[src/rtl/shift_normalizer_pkg.sv]
// Shared types and constants for the shift normaliser.
//
// WIDTH        : data word width in bits
// AMT_W        : width of the shift-count output, $clog2(WIDTH)
// norm_state_t : controller states IDLE / SHIFT / DONE
// word_t       : one data word
package shift_pkg;

    localparam int WIDTH = 16;
    localparam int AMT_W = 4;

    typedef enum logic [1:0] {
        IDLE  = 2'd0,
        SHIFT = 2'd1,
        DONE  = 2'd2
    } norm_state_t;

    typedef logic [WIDTH-1:0] word_t;

endpackage

[src/rtl/shift_normalizer.sv]
// Sequential normaliser: shifts a captured word one bit per clock until the
// leading bit in the requested direction is 1, and reports how many shifts
// were needed. It undoes the team's left/right shifter: shifting Y back by
// amt in the opposite direction restores the original word.
//
// State table
//   IDLE  | waiting for start; outputs hold the previous result
//   SHIFT | testing the target bit, shifting once per cycle until it is 1
//   DONE  | result valid, done pulses for this one cycle
//
// Ports
//   clk   in   system clock, rising edge
//   reset in   asynchronous, active-high reset
//   start in   request pulse, sampled only in IDLE
//   A     in   word to normalise, captured with an accepted start
//   ir    in   direction: 0 = shift right to Y[0], 1 = shift left to Y[WIDTH-1]
//   busy  out  high in SHIFT and DONE
//   done  out  one-cycle result-valid pulse
//   Y     out  normalised word (working register while busy)
//   amt   out  number of single-bit shifts performed
//   zero  out  the captured word was all zeros
module shift_normalizer
    import shift_pkg::*;
#(
    parameter int WIDTH = shift_pkg::WIDTH,
    parameter int AMT_W = shift_pkg::AMT_W
) (
    input  logic             clk,
    input  logic             reset,
    input  logic             start,
    input  logic [WIDTH-1:0] A,
    input  logic             ir,
    output logic             busy,
    output logic             done,
    output logic [WIDTH-1:0] Y,
    output logic [AMT_W-1:0] amt,
    output logic             zero
);

    norm_state_t      state;
    norm_state_t      state_nxt;
    logic [WIDTH-1:0] work;
    logic [AMT_W-1:0] count;
    logic             dir;
    logic             zero_q;
    logic             target;

    // Bit that must become 1 for the word to count as aligned.
    always_comb begin
        target = 1'b0;
        if (dir) begin
            target = work[WIDTH-1];
        end else begin
            target = work[0];
        end
    end

    always_comb begin
        state_nxt = state;
        case (state)
            IDLE: begin
                if (start) begin
                    // An all-zero word can never align, so skip SHIFT.
                    state_nxt = (A == '0) ? DONE : SHIFT;
                end
            end
            SHIFT: begin
                if (target) begin
                    state_nxt = DONE;
                end
            end
            DONE:    state_nxt = IDLE;
            default: state_nxt = IDLE;
        endcase
    end

    always_ff @(posedge clk or posedge reset) begin
        if (reset) begin
            state <= IDLE;
        end else begin
            state <= state_nxt;
        end
    end

    // Datapath: capture on an accepted start, one logical shift per SHIFT
    // cycle while the target bit is still 0. Everything else holds, which
    // keeps the last result visible in IDLE.
    always_ff @(posedge clk or posedge reset) begin
        if (reset) begin
            work   <= '0;
            count  <= '0;
            dir    <= 1'b0;
            zero_q <= 1'b0;
        end else begin
            case (state)
                IDLE: begin
                    if (start) begin
                        work   <= A;
                        dir    <= ir;
                        count  <= '0;
                        zero_q <= (A == '0);
                    end
                end
                SHIFT: begin
                    if (!target) begin
                        if (dir) begin
                            work <= {work[WIDTH-2:0], 1'b0};
                        end else begin
                            work <= {1'b0, work[WIDTH-1:1]};
                        end
                        count <= count + AMT_W'(1);
                    end
                end
                default: begin
                end
            endcase
        end
    end

    assign busy = (state != IDLE);
    assign done = (state == DONE);
    assign Y    = work;
    assign amt  = count;
    assign zero = zero_q;

endmodule
[config.mk]
export PLATFORM = asap7
export DESIGN_NAME = shift_normalizer
export DESIGN_NICKNAME = d
export VERILOG_FILES = /design/src/rtl/shift_normalizer_pkg.sv /design/src/rtl/shift_normalizer.sv
export SDC_FILE = /design/constraint.sdc
export NUM_CORES = 1
export LEC_CHECK = 0
export BUFFER_PORTS_ARGS = -buffer_cell BUFx3_ASAP7_75t_R
export CORE_UTILIZATION = 50
export CORNER = TC
export CTS_CLUSTER_DIAMETER = 5
export DETAILED_ROUTE_END_ITERATION = 6
export PLACE_DENSITY = 0.78
export SYNTH_ARGS = -nofsm -noshare
export SYNTH_HDL_FRONTEND = slang
export SYNTH_SLANG_ARGS = --single-unit
[constraint.sdc]
# times in ps, capacitances in fF
create_clock -name clk -period 250 [get_ports clk]
set_clock_uncertainty 15 [all_clocks]
set_input_delay 25 -clock clk [delete_from_list [all_inputs] [get_ports clk]]
set_output_delay 25 -clock clk [all_outputs]
set_load 5 [all_outputs]
==> run summary, run 1 <==
status = finished clean
Async S/R FF share, synth = 100.0%
CTS max path bufs = 2
final period utilization = 96.91%
die height = 9.145 µm
fin area = 34.19 µm²
core area = 49.66 µm²
most frequent cells after synthesis = 34 x AOI21x1, 25 x INVx1, 24 x DFFASRHQNx1
relative slew slack = 67.94%
Cell Area, Synth = 25.53 µm²
share of layout cells above drive strength 1 = 45.52%
final setup vio count = 0
CTS buffer count = 3
crit path time final = 242.3 ps
VDD IR max = 7.588 mV
# port buffers = 42
die area = 83.63 µm²
H-tree Lvls = 1
Setup CP Type = reg -> out
DP Area = 31.51 µm²
Hold Path Depth = 5
Slowest Stage Delay on Critical Path = 70 ps
Stages on worst setup path = 3
Buf+Inv Stages, Crit Path = 2
Post-synth top flop = DFFASRHQNx1
Reg area = 9.098 µm²
Hold Vio Cnt, Final = 0
vias per cell = 6.503
Syn Area/Cell = 0.1309 µm²
antenna viol nets, final = 0
Hold WS = 3.399 ps
Hold Path Origin = A[11]
final core occ = 68.85%
TritonCTS clock tree = built
final total power = 1.049 mW
worst slew pin tran = 102.6 ps
final net count = 312
GRT Total Usage = 8.644%
P per Cell Area = 30,690 mW/mm²
Initial DRT Pass Iterations = 2
Sinks on Clock Net = 24
Total Routed Length = 596 µm
Die X = 9.145 µm
area leader, netlist = DFFASRHQNx1
CP Max Fanout = 16
Initial Util = 51.41%
register area share after synthesis = 35.64%
register bit total from synthesis = 24
count leader, synth = AOI21x1
Synth top area share = 35.64%
vias in the first global route = 2,034
Iter 0 DRT Violations = 33
Critical-path top delay cell = DFFASRHQNx1
number of diodes = 0
Critical Path RT = 210 ps
setup tns final = 0 ps
worst r2r src = state[0]$_DFFE_PP0P_
Fill cells = 285
DRC violations left = 0
Reg clk slew, reported paths = 39 ps
Max Slew Vio Count = 0
Routed WL per cell = 1.743 µm
total grt overflow = 0
Yosys warning count = 1
hpwl dp = 419.2 µm
area grow syn2layout = 33.92%
Crit Reg-Reg Endpoint = Y[11]$_DFFE_PP0P_
most area-consuming cells after synthesis = DFFASRHQNx1 36%, AOI21x1 16%, OA211x2 9.1%, OA21x2 6.4%, AO21x1 5.1%
Skew-Pair Late Insertion Delay = 49 ps
Max Fclk = 4128 MHz
CTS root buffer = BUFx2
RSZ-0062 raised after global routing = false
first-pass GRT wire length = 953 µm
sequence of cells on the critical path = BUFx4f -> AND2x4 -> BUFx6f
flop-to-flop setup slack = 9 ps
row cnt = 26
largest net degree at the start of global routing = 31
MaxCap Viol Count = 0
crit-path leading delay family = flip-flops
Worst setup EP type = output port
area of the multi-input gates = 13.57 µm²
I/O pin count = 43
synthesized netlist cell count = 195
DR vias = 2,224
gpl congestion = 0.5155
Startpoint Class = flop
Worst Hold Class = in -> reg
count of different cell masters after synthesis = 28
leakage power = 25.39 nW
Worst Hold Endpoint = Y[11]$_DFFE_PP0P_
CP arrival = 202 ps
FF-to-FF path depth = 6
## tightest hold or removal path, cell delays in order
cell and delay, ps:
BUFx2 15, BUFx3 16, OA21x2 16, AOI21x1 8
AOI21x1 9
## per-layer routing
layer | GRT usage [%] | wire length [µm] | up-vias | part of all wire (%)
M5 | 3.353 | 28 | 0 | 4.7
M1 | - | - | 847 | -
M4 | 1.724 | 63 | 31 | 11
M6 | 0 | 0 | 0 | 0
M3 | 17.26 | 291 | 184 | 49
M7 | 0 | 0 | - | 0
M2 | 19.66 | 212 | 1162 | 36
## cell usage in the layout (no fill, tap or decap), types with 2 or more instances in the layout
cell type    synthesis  final
AND2x2               3      2
OR4x1                2      2
NAND2x1              3      3
BUFx6f               4      7
OA211x2             20     20
OA21x2              16     16
TIEHIx1              1     24
NOR2x1              15     15
AO21x1              15     15
OR3x1                5      5
OAI21x1              2      2
BUFx3                2     55
AOI21x1             34     34
OR5x1                2      2
AND4x1               3      3
BUFx2                9     25
INVx1               25     24
DFFASRHQNx1         24     24
## final cells by class
type / instances / share of cell area, %
multi-input cells: 128 / 39.70
repair buffers: 85 / 22.09
inverters: 26 / 3.454
flip-flops and latches: 24 / 26.61
well taps: 52 / 4.435
tie cells: 24 / 3.070
clock buffers: 3 / 0.6397
## registers in the layout, indices dropped and copies added (netlist names)
name,count
Y,16
amt,4
state,2
dir,1
zero,1
## where the power goes
part	switching, mW	internal (mW)
Clock	0.0327	0.0126
Sequential	0.0507	0.192
Combinational	0.424	0.338
Total	0.507	0.542
## cells by family (layout without fill, tap and decap cells)
family          Yosys count  after routing  share of synthesized area, %
other cells               1             24                        0.1713
simple gates             37             38                         13.88
buf+inv                  43            114                         11.59
flops                    24             24                         35.64
compound gates           90             90                         38.72
## worst max path at each step
stage,from,endpoint,slack [ps]
2_1_floorplan,state[0]$_DFFE_PP0P_,amt[0]$_DFFE_PP0P_,1
3_3_place_gp,state[1]$_DFFE_PP0P_,amt[3]$_DFFE_PP0P_,9
3_5_place_dp,state[1]$_DFFE_PP0P_,amt[3]$_DFFE_PP0P_,6
4_1_cts,state[1]$_DFFE_PP0P_,done,0.4
5_1_grt,state[0]$_DFFE_PP0P_,Y[11]$_DFFE_PP0P_,2
6_report,state[0]$_DFFE_PP0P_,done,8
## metrics by stage
| stage | instances | worst slack [ps] |
|---|---|---|
| global placement | 309 | 9.420 |
| global route | 342 | 1.552 |
| detailed placement | 309 | 6.467 |
| finish | 342 | 7.730 |
| floorplan | 218 | 1.467 |
| CTS | 338 | 0.3868 |
## repair_timing
action	CTS	global route
setup buffers	4	2
cloned	0	3
hold endpoints to repair	28	0
endpoints found under the setup margin	1	13
gates resized for setup	1	6
hold buffers	22	0
pin swaps	0	1
Power figures use the tool's default switching activity.
==> run 2: changes to the inputs <==
--- a/config.mk
+++ b/config.mk
@@ -11,6 +11,7 @@
 export CTS_CLUSTER_DIAMETER = 5
 export DETAILED_ROUTE_END_ITERATION = 6
 export PLACE_DENSITY = 0.78
+export RECOVER_POWER = 25
 export SYNTH_ARGS = -nofsm -noshare
 export SYNTH_HDL_FRONTEND = slang
 export SYNTH_SLANG_ARGS = --single-unit
==> run summary, run 2 (synthesis results as in run 1) <==
Routed WL per cell = 1.743 µm
leakage power = 25.33 nW
Reg area = 9.098 µm²
Hold Path Depth = 5
final setup vio count = 0
row cnt = 26
CTS buffer count = 3
final total power = 1.049 mW
Die X = 9.145 µm
Setup CP Type = reg -> out
setup tns final = 0 ps
die height = 9.145 µm
Max Slew Vio Count = 0
P per Cell Area = 30,720 mW/mm²
TritonCTS clock tree = built
max reg flops = 16
Skew-Pair Late Insertion Delay = 49 ps
Worst setup EP type = output port
Hold Path Origin = A[11]
number of diodes = 0
crit-path leading delay family = flip-flops
antenna viol nets, final = 0
Reg clk slew, reported paths = 39 ps
first-pass GRT wire length = 953 µm
DRC violations left = 0
I/O pin count = 43
largest net degree at the start of global routing = 31
share of layout cells above drive strength 1 = 45.52%
RSZ-0062 raised after global routing = false
DR vias = 2,225
crit path time final = 242.4 ps
Initial Util = 51.41%
area of the multi-input gates = 13.57 µm²
Worst setup startpoint = state[0]$_DFFE_PP0P_
Hold Vio Cnt, Final = 0
sequence of cells on the critical path = BUFx4f -> AND2x4 -> BUFx6f
Worst Hold Endpoint = Y[11]$_DFFE_PP0P_
worst slew pin tran = 101.7 ps
GRT Total Usage = 8.644%
Fill cells = 287
CTS max path bufs = 2
Top Metal Used = M5
Critical-path top delay cell = DFFASRHQNx1
gpl congestion = 0.5155
VDD IR max = 7.587 mV
vias per cell = 6.506
Crit Reg-Reg Endpoint = Y[11]$_DFFE_PP0P_
Slowest Stage Delay on Critical Path = 70 ps
MaxCap Viol Count = 0
most common cell after layout, fill and taps aside = BUFx3
vias in the first global route = 2,034
worst r2r src = state[0]$_DFFE_PP0P_
relative slew slack = 68.23%
final net count = 312
Iter 0 DRT Violations = 33
CP arrival = 202 ps
CTS root buffer = BUFx2
Critical Path RT = 210 ps
# port buffers = 42
FF-to-FF path depth = 6
H-tree Lvls = 1
flop-to-flop setup slack = 10 ps
Startpoint Class = flop
most frequent cells in the layout = 53 x BUFx3, 34 x AOI21x1, 27 x BUFx2
DR WL M3 = 291 µm
total grt overflow = 0
status = finished clean
CP Max Fanout = 16
Max Fclk = 4126 MHz
Worst Hold Class = in -> reg
Initial DRT Pass Iterations = 2
wl on M2 = 211 µm
hpwl dp = 419.2 µm
die area = 83.63 µm²
wire length on M4 = 64 µm
final period utilization = 96.95%
area grow syn2layout = 33.81%
Total Routed Length = 596 µm
Buf+Inv Stages, Crit Path = 2
core area = 49.66 µm²
Sinks on Clock Net = 24
-- run 2: cell count changes in the layout (fill, tap and decap cells not counted) --
| cell | delta |
|---|---|
| BUFx3 | -2 |
| BUFx2 | +2 |
-- run 2: what timing repair did --
item,4_1_cts,5_1_grt
hold buffers,22,0
pin swaps,0,1
gates resized for setup,1,6
cloned,0,3
setup buffers,4,2
endpoints found under the hold margin,28,0
setup endpoints to repair,1,13
-- run 2: layout make-up --
| class | count | share of cell area, % |
|---|---|---|
| multi-input combinational | 128 | 39.74 |
| sequential | 24 | 26.63 |
| timing repair buffer | 85 | 22.02 |
| tap | 52 | 4.439 |
| inverter | 26 | 3.457 |
| tie | 24 | 3.073 |
| clock buffer | 3 | 0.6402 |
-- run 2: worst max-delay path by stage --
| stage | depth (start not counted) | end |
|---|---|---|
| 6_report | 3 | done |
| 5_1_grt | 6 | Y[11]$_DFFE_PP0P_ |
| 4_1_cts | 5 | done |
| 3_5_place_dp | 5 | amt[3]$_DFFE_PP0P_ |
| 3_3_place_gp | 5 | amt[3]$_DFFE_PP0P_ |
| 2_1_floorplan | 7 | amt[0]$_DFFE_PP0P_ |
-- run 2: routing by layer --
layer  track usage [%]  vias up
M1                   -      847
M2               19.66     1160
M3               17.26      187
M4               1.724       31
M5               3.353        0
M6                   0        0
M7                   0        -
-- run 2: where the power goes --
part | switching (mW) | total, mW | internal, mW
sequential | 0.0507 | 0.242 | 0.192
combinational | 0.424 | 0.762 | 0.337
clock | 0.0327 | 0.0453 | 0.0126
total | 0.508 | 1.05 | 0.542
-- run 2: metrics by stage --
stage	util [%]	setup slack (ps)	hold slack (ps)	cells	area, µm²
floorplan	-	1.467	17.91	218	26.54
global placement	63.45	9.420	34.45	309	31.51
detailed placement	63.45	6.467	34.69	309	31.51
CTS	67.88	0.3868	1.223	338	33.71
global route	68.79	1.552	1.841	342	34.16
finish	68.79	7.629	3.284	342	34.16
-- run 2: worst min-delay path, delay by kind of cell --
family          cells  cell delay, ps
buf+inv             2              31
compound gates      3              33
==> run 3: changes to the inputs <==
--- a/config.mk
+++ b/config.mk
@@ -12,6 +12,7 @@
 export DETAILED_ROUTE_END_ITERATION = 6
 export PLACE_DENSITY = 0.78
 export RECOVER_POWER = 25
+export REMOVE_ABC_BUFFERS = 1
 export SYNTH_ARGS = -nofsm -noshare
 export SYNTH_HDL_FRONTEND = slang
 export SYNTH_SLANG_ARGS = --single-unit
==> run summary, run 3 (synthesis results as in run 1) <==
status = finished clean
Startpoint Class = flop
Hold Path Origin = A[12]
GRT Total Usage = 8.390%
Hold Vio Cnt, Final = 0
RSZ-0062 raised after global routing = true
die height = 9.145 µm
crit-path most repeated cell = BUFx6f
final total power = 1.056 mW
# port buffers = 42
share of layout cells above drive strength 1 = 45.70%
Slowest Stage Delay on Critical Path = 69 ps
flop-to-flop setup slack = 8 ps
Sinks on Clock Net = 24
worst slew pin tran = 106.2 ps
Critical Path RT = 210 ps
Iter 0 DRT Violations = 21
crit path time final = 246.2 ps
Worst Hold Class = in -> reg
final core occ = 69.03%
Total Routed Length = 582 µm
FF-to-FF path depth = 6
Max Slew Vio Count = 0
CTS root buffer = BUFx2
most frequent cells in the layout = 51 x BUFx3, 34 x AOI21x1, 29 x BUFx2
sequence of cells on the critical path = BUFx3 -> INVx2 -> BUFx6f -> AND2x4 -> BUFx6f
final period utilization = 98.49%
TritonCTS clock tree = built
crit-path leading delay family = flip-flops
Hold Path Depth = 5
VDD IR max = 5.621 mV
MaxCap Viol Count = 0
CTS buffer count = 3
Critical-path top delay cell = DFFASRHQNx1
Max Fclk = 4061 MHz
row cnt = 26
core area = 49.66 µm²
max reg flops = 16
Worst Hold Endpoint = Y[12]$_DFFE_PP0P_
Routed WL per cell = 1.697 µm
worst r2r src = state[0]$_DFFE_PP0P_
gpl congestion = 0.5160
Crit Reg-Reg Endpoint = Y[11]$_DFFE_PP0P_
Die X = 9.145 µm
CP arrival = 206 ps
largest net degree at the start of global routing = 31
Reg clk slew, reported paths = 43 ps
Setup CP Type = reg -> out
die area = 83.63 µm²
leakage power = 25.41 nW
final setup vio count = 0
most common cell after layout, fill and taps aside = BUFx3
area grow syn2layout = 34.26%
final net count = 312
vias in the first global route = 2,028
first-pass GRT wire length = 927 µm
CTS max path bufs = 2
Worst setup EP type = output port
P per Cell Area = 30,820 mW/mm²
DR vias = 2,196
H-tree Lvls = 1
Initial Util = 51.41%
total grt overflow = 0
Initial DRT Pass Iterations = 3
hpwl dp = 395.3 µm
number of diodes = 0
vias per cell = 6.402
Buf+Inv Stages, Crit Path = 4
CP Max Fanout = 2
DRC violations left = 0
I/O pin count = 43
antenna viol nets, final = 0
Skew-Pair Late Insertion Delay = 51 ps
relative slew slack = 66.81%
-- run 3: changes by cell type in the layout (fill, tap and decap cells not counted) --
| cell | previous run | this run |
|---|---|---|
| BUFx3 | 53 | 51 |
| BUFx8 | 0 | 1 |
| BUFx4f | 1 | 2 |
| BUFx6f | 7 | 6 |
| BUFx2 | 27 | 29 |
-- run 3: layout make-up --
| cell class | count | area, µm² |
|---|---|---|
| fillers | 256 | 15.38 |
| flip-flops and latches | 24 | 9.098 |
| multi-input cells | 128 | 13.57 |
| inverters | 26 | 1.181 |
| well taps | 52 | 1.516 |
| repair buffers | 85 | 7.465 |
| clock buffers | 4 | 0.3937 |
| tie cells | 24 | 1.050 |
-- run 3: metrics by stage --
| step | hold slack [ps] | cell area (µm²) | worst slack, ps | setup TNS (ps) | cells |
|---|---|---|---|---|---|
| after floorplan | 17.92 | 24.74 | -178.5 | -3596 | 201 |
| after global placement | 35.47 | 31.27 | 9.225 | 0 | 309 |
| after detailed placement | 35.96 | 31.27 | 6.192 | 0 | 309 |
| after CTS | 0.1443 | 33.83 | 2.449 | 0 | 340 |
| after global routing | 0.3997 | 34.28 | -1.114 | -1.114 | 343 |
| final | 1.220 | 34.28 | 3.784 | 0 | 343 |
-- run 3: worst min-delay path, delay by kind of cell --
| family | cells | cell delay, ps |
|---|---|---|
| compound gates | 3 | 32 |
| buf+inv | 2 | 32 |
-- run 3: what timing repair did --
item	4_1_cts	5_1_grt
gates resized for setup	5	6
cloned	0	2
setup buffers	4	0
setup endpoints to repair	1	6
pin swaps	0	1
hold endpoints to repair	42	1
hold buffers	23	1
-- run 3: where the power goes --
part	leakage (nW)	internal, mW	switching, mW
logic	20.7	0.330	0.423
registers	4.27	0.192	0.0491
clock network	0.443	0.0259	0.0360
-- run 3: how the worst max path moves through the flow --
stage / start / end / slack [ps] / cells past startpoint
4_1_cts: state[1]$_DFFE_PP0P_ / done / 2 / 5
2_1_floorplan: dir$_DFFE_PP0P_ / amt[3]$_DFFE_PP0P_ / -179 / 4
3_5_place_dp: state[1]$_DFFE_PP0P_ / amt[3]$_DFFE_PP0P_ / 6 / 5
3_3_place_gp: state[1]$_DFFE_PP0P_ / amt[3]$_DFFE_PP0P_ / 9 / 5
5_1_grt: state[1]$_DFFE_PP0P_ / done / -1 / 5
6_report: state[1]$_DFFE_PP0P_ / done / 4 / 5
-- run 3: per-layer routing --
metal / up-vias / share of wire [%] / global-route usage (%) / wire [µm]
M1: 848 / - / - / -
M2: 1169 / 36 / 18.83 / 211
M3: 160 / 50 / 17.11 / 290
M4: 19 / 11 / 2.347 / 65
M5: 0 / 2.4 / 2.352 / 14
M6: 0 / 0 / 0 / 0
M7: - / 0 / 0 / 0
